<file path="src/rtl/bus_arb2to1.sv">
// Two-master, one-slave round-robin arbiter for the 32-bit valid/ready memory bus.
// Each grant covers one transfer; a per-transfer wait limit force-completes stalled transfers.
module bus_arb2to1 #(
    parameter logic [15:0] TIMEOUT  = 16'd1024,
    parameter logic [31:0] TO_RDATA = 32'h0000_0000
) (
    input  logic        clk,
    input  logic        rst,
    input  logic        m1_valid,
    output logic        m1_ready,
    input  logic [31:0] m1_addr,
    output logic [31:0] m1_rdata,
    input  logic [31:0] m1_wdata,
    input  logic [3:0]  m1_wstrb,
    input  logic        m2_valid,
    output logic        m2_ready,
    input  logic [31:0] m2_addr,
    output logic [31:0] m2_rdata,
    input  logic [31:0] m2_wdata,
    input  logic [3:0]  m2_wstrb,
    output logic        s_valid,
    input  logic        s_ready,
    output logic [31:0] s_addr,
    input  logic [31:0] s_rdata,
    output logic [31:0] s_wdata,
    output logic [3:0]  s_wstrb,
    output logic [1:0]  grant,
    output logic        timeout
);

    localparam int          N          = 2;
    localparam logic [15:0] WAIT_LAST  = TIMEOUT - 16'd1;
    localparam logic        TIMEOUT_EN = (TIMEOUT != 16'd0);

    typedef enum logic {
        ST_IDLE = 1'b0,
        ST_BUSY = 1'b1
    } state_t;

    state_t      state_reg;
    logic [1:0]  grant_reg;
    logic        last_reg;       // 0 = m1 granted most recently, 1 = m2
    logic [15:0] wait_cnt_reg;

    // Master-side signals gathered into arrays so the per-master logic is uniform.
    logic        req_valid [N];
    logic [31:0] req_addr  [N];
    logic [31:0] req_wdata [N];
    logic [3:0]  req_wstrb [N];
    logic        rsp_ready [N];
    logic [31:0] rsp_rdata [N];

    logic [31:0] addr_term  [N];
    logic [31:0] wdata_term [N];
    logic [3:0]  wstrb_term [N];

    assign req_valid[0] = m1_valid;
    assign req_addr[0]  = m1_addr;
    assign req_wdata[0] = m1_wdata;
    assign req_wstrb[0] = m1_wstrb;
    assign req_valid[1] = m2_valid;
    assign req_addr[1]  = m2_addr;
    assign req_wdata[1] = m2_wdata;
    assign req_wstrb[1] = m2_wstrb;

    assign m1_ready = rsp_ready[0];
    assign m1_rdata = rsp_rdata[0];
    assign m2_ready = rsp_ready[1];
    assign m2_rdata = rsp_rdata[1];

    logic busy;
    logic wait_expired;
    logic xfer_done;
    logic win_valid;
    logic win_sel;

    assign busy         = (state_reg == ST_BUSY);
    assign wait_expired = TIMEOUT_EN && busy && !s_ready && (wait_cnt_reg == WAIT_LAST);
    assign xfer_done    = busy && (s_ready || wait_expired);

    // A tie goes to whichever master did not own the previous transfer.
    always_comb begin
        win_valid = 1'b0;
        win_sel   = 1'b0;
        case ({req_valid[1], req_valid[0]})
            2'b01: begin
                win_valid = 1'b1;
                win_sel   = 1'b0;
            end
            2'b10: begin
                win_valid = 1'b1;
                win_sel   = 1'b1;
            end
            2'b11: begin
                win_valid = 1'b1;
                win_sel   = ~last_reg;
            end
            default: begin
                win_valid = 1'b0;
                win_sel   = 1'b0;
            end
        endcase
    end

    always_ff @(posedge clk or posedge rst) begin
        if (rst) begin
            state_reg    <= ST_IDLE;
            grant_reg    <= 2'b00;
            last_reg     <= 1'b1;
            wait_cnt_reg <= 16'd0;
        end else begin
            case (state_reg)
                ST_IDLE: begin
                    if (win_valid) begin
                        state_reg    <= ST_BUSY;
                        grant_reg    <= win_sel ? 2'b10 : 2'b01;
                        last_reg     <= win_sel;
                        wait_cnt_reg <= 16'd0;
                    end
                end
                ST_BUSY: begin
                    if (xfer_done) begin
                        state_reg <= ST_IDLE;
                        grant_reg <= 2'b00;
                    end else if (wait_cnt_reg != 16'hFFFF) begin
                        wait_cnt_reg <= wait_cnt_reg + 16'd1;
                    end
                end
                default: begin
                    state_reg <= ST_IDLE;
                    grant_reg <= 2'b00;
                end
            endcase
        end
    end

    // grant_reg is zero outside BUSY, so masking by it alone also zeroes the idle slave bus.
    generate
        for (genvar gi = 0; gi < N; gi++) begin : g_master
            assign addr_term[gi]  = req_addr[gi]  & {32{grant_reg[gi]}};
            assign wdata_term[gi] = req_wdata[gi] & {32{grant_reg[gi]}};
            assign wstrb_term[gi] = req_wstrb[gi] & {4{grant_reg[gi]}};
            assign rsp_ready[gi]  = grant_reg[gi] & xfer_done;
            assign rsp_rdata[gi]  = rsp_ready[gi] ? (s_ready ? s_rdata : TO_RDATA) : 32'd0;
        end
    endgenerate

    always_comb begin
        s_addr  = 32'd0;
        s_wdata = 32'd0;
        s_wstrb = 4'd0;
        for (int i = 0; i < N; i++) begin
            s_addr  = s_addr  | addr_term[i];
            s_wdata = s_wdata | wdata_term[i];
            s_wstrb = s_wstrb | wstrb_term[i];
        end
    end

    assign s_valid = busy;
    assign grant   = grant_reg;
    assign timeout = wait_expired;

endmodule

</file>
<file path="config.mk">
export PLATFORM = asap7
export DESIGN_NAME = bus_arb2to1
export DESIGN_NICKNAME = d
export VERILOG_FILES = /design/src/rtl/bus_arb2to1.sv
export SDC_FILE = /design/constraint.sdc
export NUM_CORES = 1
export LEC_CHECK = 0
export BUFFER_PORTS_ARGS = -buffer_cell BUFx2_ASAP7_75t_R
export CORE_MARGIN = 1
export CORE_UTILIZATION = 34
export CORNER = BC
export DETAILED_ROUTE_END_ITERATION = 8
export PLACE_DENSITY = 0.91
export RECOVER_POWER = 100
export REMOVE_ABC_BUFFERS = 1
export SYNTH_ARGS = -nofsm -noshare
export SYNTH_HDL_FRONTEND = slang
export SYNTH_SLANG_ARGS = --single-unit
</file>
<file path="constraint.sdc">
# times in ps, capacitances in fF
create_clock -name clk -period 200 [get_ports clk]
set_input_delay 20 -clock clk [delete_from_list [all_inputs] [get_ports clk]]
set_output_delay 20 -clock clk [all_outputs]
set_load 2 [all_outputs]
</file>
After elaboration in Yosys (flattened, before gate mapping)
Index checks and enable logic that the tools add are counted.

Bitwise operators: 13. Add/sub/neg operators: 1. Reductions and logical operators: 9. Multiplexer cells: 16. Eq/ne operators: 9.

Operator list (count): $and A32 B32 Y32 (4); $mux W32 (3); $or A32 B32 Y32 (2); $mux W16 (3); $pmux W16 S2 (1); $add A16 B1 Y16 const B (1); $eq A16 B10 Y1 const B (1); $ne A16 B16 Y1 const B (1); $and A4 B4 Y4 (2); $mux W2 (3); $eq A2 B2 Y1 const B (2); $ne A2 B1 Y1 const B (2); $ne A2 B2 Y1 const B (2); $or A4 B4 Y4 (1); $pmux W1 S2 (2); $pmux W2 S2 (1); $reduce_and A2 Y1 (2); $logic_and A1 B1 Y1 (3); $mux W1 (3); $reduce_and A3 Y1 (1); $reduce_or A3 Y1 (1); $and A1 B1 Y1 (2); $eq A2 B1 Y1 const B (1); $not A1 Y1 (2); 2 further kinds (2).

Output and inout bits: 138. Word-level logic and storage cells: 52. Input port bits: 173. Flip-flop bits (word level): 20.

Depth between registers and ports, before layout
Word-level depth: 7. Depth in mapped cells: 8. Depth with buffers taken out: 5.

Worst setup path after synthesis
OpenSTA, ideal clock, no wires.

Path type: flip-flop to flip-flop. From: register wait_cnt_reg[1]. To: register wait_cnt_reg[12]. Arrival: 215.0 ps. Cell stages (with the launch flop): 7. Setup time: 15.6 ps. Path slack: -30.6 ps. Required time: 184.4 ps. Period minus slack after synthesis: 230.6 ps. Buffers on the path: 1. Cell sequence: DFFASRHQNx1 > OR5x2 > OR3x2 > OR5x1 > AND3x2 > BUFx6f > AOI22x1.

Cells in the longest elaborated chain, start to end: 6. Elaborated cells between the ends (all ways): 12. Those cells by class: 1 x add/sub; 4 x eq/ne; 3 x mux; 4 x reduce/logical.

RTL lines: from (decl) (RTL line 43) `logic [15:0] wait_cnt_reg;`; from (signal assigned) (RTL line 126) `wait_cnt_reg <= wait_cnt_reg + 16'd1;`; branches (longest 6 deep; another with $add A16 B1 Y16).

Parallel ways; which one is timed is not known. The select of a mux whose other input is x is not followed. A chain may end at the register's enable or synchronous reset.

Final worst setup path
From: register wait_cnt_reg[7]. To: output port m2_ready.

Cells in the longest elaborated chain, start to end: 5.

RTL lines: $eq A16 B10 Y1 (RTL line 78) `assign wait_expired = TIMEOUT_EN && busy && !s_ready && (wait_cnt_reg == WAIT_LAST);`; $logic_and A1 B1 Y1 (RTL line 78); $logic_or A1 B1 Y1 (RTL line 79) `assign xfer_done = busy && (s_ready || wait_expired);`; $logic_and A1 B1 Y1 (RTL line 79); $and A1 B1 Y1 (RTL line 143) `assign rsp_ready[gi] = grant_reg[gi] & xfer_done;`; to (decl) (RTL line 16) `output logic m2_ready,`.

Every way passes these cells.

==> summary.txt <==
Pwr
  • Max IR drop VDD: 0.00713 V
  • Leakage: 43.2 nW
  • Pwr/cell area: 15,300 mW/mm^2

Synthesis
  • Syn_area_per_cell: 0.119 sq um
  • Main combinational cell family by area after synthesis: simple AND/OR/NAND/NOR gates
  • #FFs+latches synth: 20
  • Compound-cell area share of the yosys netlist: 0.337
  • Register area share after synthesis: 0.205
  • Synth Flop Type: DFFASRHQNx1
  • YS warnings: 1
  • Adder-Cell Fraction of Synth Area: 0
  • Cell count after synthesis: between 300 and 400
  • Post-synth ARST share: 1.00
  • Synth cell types: 35
  • Simple-gate share of the synthesized area: 0.355
  • XOR/XNOR Fraction of Synth Area: 0.00433
  • Post-Syn Area: 37.1 sq um

Worst setup path
  • CP most frequent cell: BUFx3
  • Critical path class: register to primary output
  • R2R setup slack: -31 ps
  • Worst setup startpoint: wait_cnt_reg[7]
  • Crit Path Max Fanout: 3
  • CP max-delay cell: DFFASRHQNx1
  • Worst reg2reg path depth: 7
  • Crit path capture type: primary output
  • Worst r2r src: wait_cnt_reg[7]
  • WP data arrival: ~220 ps
  • Slowest Stage Delay on Critical Path: 47 ps
  • FF-to-FF End: wait_cnt_reg[8]
  • Required @ worst endpoint: 180 ps
  • Crit-path cells: OR5x2, BUFx3, NOR3x1, AO32x1, BUFx3, AND2x4, BUFx6f
  • CP startpoint kind: register

Placement
  • Detail Placement HPWL: 1.65 mm
  • Place WS: -16.0 ps
  • DP Area: around 63 sq um
  • Routability cong.: between 0.6 and 0.7
  • Port Buf Inserts: 310

Timing
  • Final hold violations: 0
  • RSZ-0062 raised after global routing: true
  • Final worst path period share: 1.19
  • Max Slew Vio Count: 0
  • Minimum clock period: approximately 240 ps
  • Slew headroom: 0.582
  • Setup TNS: -469 ps
  • Max Clk Rate: ~4.2 GHz
  • Actual slew at the worst max-slew pin: 134 ps
  • Final setup fails: 24
  • Setup Skew: 2.54 ps
  • Slack of the critical path: -38.5 ps

Die
  • Core Area: between 100 and 150 sq um
  • DIE WIDTH: 12.4 microns
  • # rows: 38
  • Die Y: 12.4 microns
  • Die Footprint: approximately 150 sq um
  • Initial Util: 0.348
  • IO Pins: 311

Clock network
  • CTS tree: done
  • Max H-tree Level: 1
  • Clock Sinks: 20
  • Worst skew pair latency: 36 ps
  • CTS Root Cell: BUFx2
  • Reg clk slew, reported paths: roughly 28 ps
  • Num CTS Buffers: 3
  • Clock buffer depth: 2

Routing
  • Via count: roughly 5,500
  • Via density per instance: 7.41
  • Final wirelength: 2.13 mm
  • Routed WL per cell: 2.86 microns
  • DR pass1 iterations: 4
  • Number of routed nets with antenna violations: 0
  • Remaining DRCs: 0
  • Initial DRC count: 144

Finish
  • Antenna Cells: 0
  • Final Cell Area: 69.3 sq um
  • P&R area growth vs syn: 86.9%
  • Layout cell share with drive strength beyond 1: 0.634
  • Fin nets: 843
  • Largest register FFs: 16

Global route
  • First-pass GRT wire length: 2.78 mm
  • Vias in the first global route: 5,027
  • Grt ovf: 0
  • Total GRT Usage: 0.146
  • Largest net degree at the start of global routing: 72

Flow run
  • Maxcap violations: 0

Min path
  • WHS Endpoint: last_reg
  • HP Start: m1_valid
  • Hold depth: 3
  • Min-Delay Path Class: primary input to register

Run status
  • Status: complete, but fails checks
  • Failing checks: setup timing
-- layer usage --
metal,global-route usage,vias to the layer above,wire length (microns)
M5,0.0558,0,187
M2,0.299,2703,594
M6,0,0,0
M4,0.125,166,520
M3,0.250,739,828
M7,0,-,0
M1,-,1909,-
-- stage by stage --
stage | util | std cells | power [W] | hold WS (ps)
floorplan | - | 294 | 0.000515 | 27.7
global placement | 0.593 | 712 | 0.000823 | 46.1
detailed placement | 0.593 | 712 | 0.000829 | 47.3
CTS | 0.617 | 731 | 0.000941 | 6.07
global route | 0.651 | 745 | 0.00109 | 5.49
finish | 0.651 | 745 | 0.00106 | 5.47
-- how the worst max path moves through the flow --
stage / to / slack [ps] / cells after the start
after detailed placement: wait_cnt_reg[7] / -16 / 5
after global routing: m1_ready / -43 / 7
after global placement: wait_cnt_reg[7] / -14 / 5
after floorplan: wait_cnt_reg[12] / -84 / 5
after CTS: m2_ready / -36 / 7
final: m2_ready / -38 / 7
-- critical path: cells and delay by family, from the launching register on --
| family | cells | cell delay (ps) |
|---|---|---|
| flip-flops | 1 | 47 |
| buffers and inverters | 3 | 44 |
| AO/OA/AOI/OAI | 1 | 23 |
| AND/OR/NAND/NOR | 3 | 67 |
-- placed cells by master, fill, tap and decap left out, types with 6 or more instances in the layout --
master	Yosys	final
BUFx2	33	261
BUFx3	1	78
AND3x1	66	66
AO22x1	68	51
BUFx6f	2	31
DFFASRHQNx1	20	20
TIEHIx1	1	20
INVx1	19	17
AO22x2	0	17
OR4x1	11	11
OR5x1	9	9
AND2x2	11	8
NAND2x1	7	7
AND5x1	6	6
AOI21x1	6	6
-- Yosys cell counts, drive strengths merged (3+ instances only) --
cell type,n,area share
NOR3,3,0.013
NAND2,7,0.017
INV,19,0.022
DFFASRHQN,20,0.20
AO32,3,0.0094
OR5,10,0.032
AND2,11,0.026
AND3,67,0.16
NOR2,5,0.012
OR4,12,0.033
AND5,6,0.019
OR3,8,0.021
AO22,68,0.24
OA21,5,0.014
AO21,5,0.012
BUF,36,0.075
OAI21,4,0.013
AOI21,6,0.019
AND4,4,0.011
-- where the power goes --
group | internal [W] | total, W | leakage (nW) | switching [W]
Sequential | 0.000142 | 0.000161 | 2.12 | 0.0000185
Combinational | 0.000438 | 0.000825 | 40.9 | 0.000387
Clock | 0.0000234 | 0.0000767 | 0.179 | 0.0000533
-- cells by family after synthesis --
logic type / count (synthesis)
compound gates: 97
other cells: 1
flops: 20
buf+inv: 55
xor+xnor: 1
simple gates: 137
-- timing repair --
item                       CTS  global route
setup buffers               12             9
pin swaps                    9             8
setup endpoints to repair   83           150
hold buffers                 0             0
gates resized for setup     28           110
gates cloned                 5             8
hold endpoints to repair     0             0
-- cell type report --
cell class / count / area [sq um]
well taps: 76 / 2.22
clock inverters: 1 / 0.0729
repair buffers: 371 / 31.0
fillers: 517 / 37.1
clock buffers: 3 / 0.219
inverters: 19 / 0.860
flip-flops and latches: 20 / 7.58
tie cells: 20 / 0.875
multi-input cells: 235 / 26.5
(Power assumes the default switching activity.)
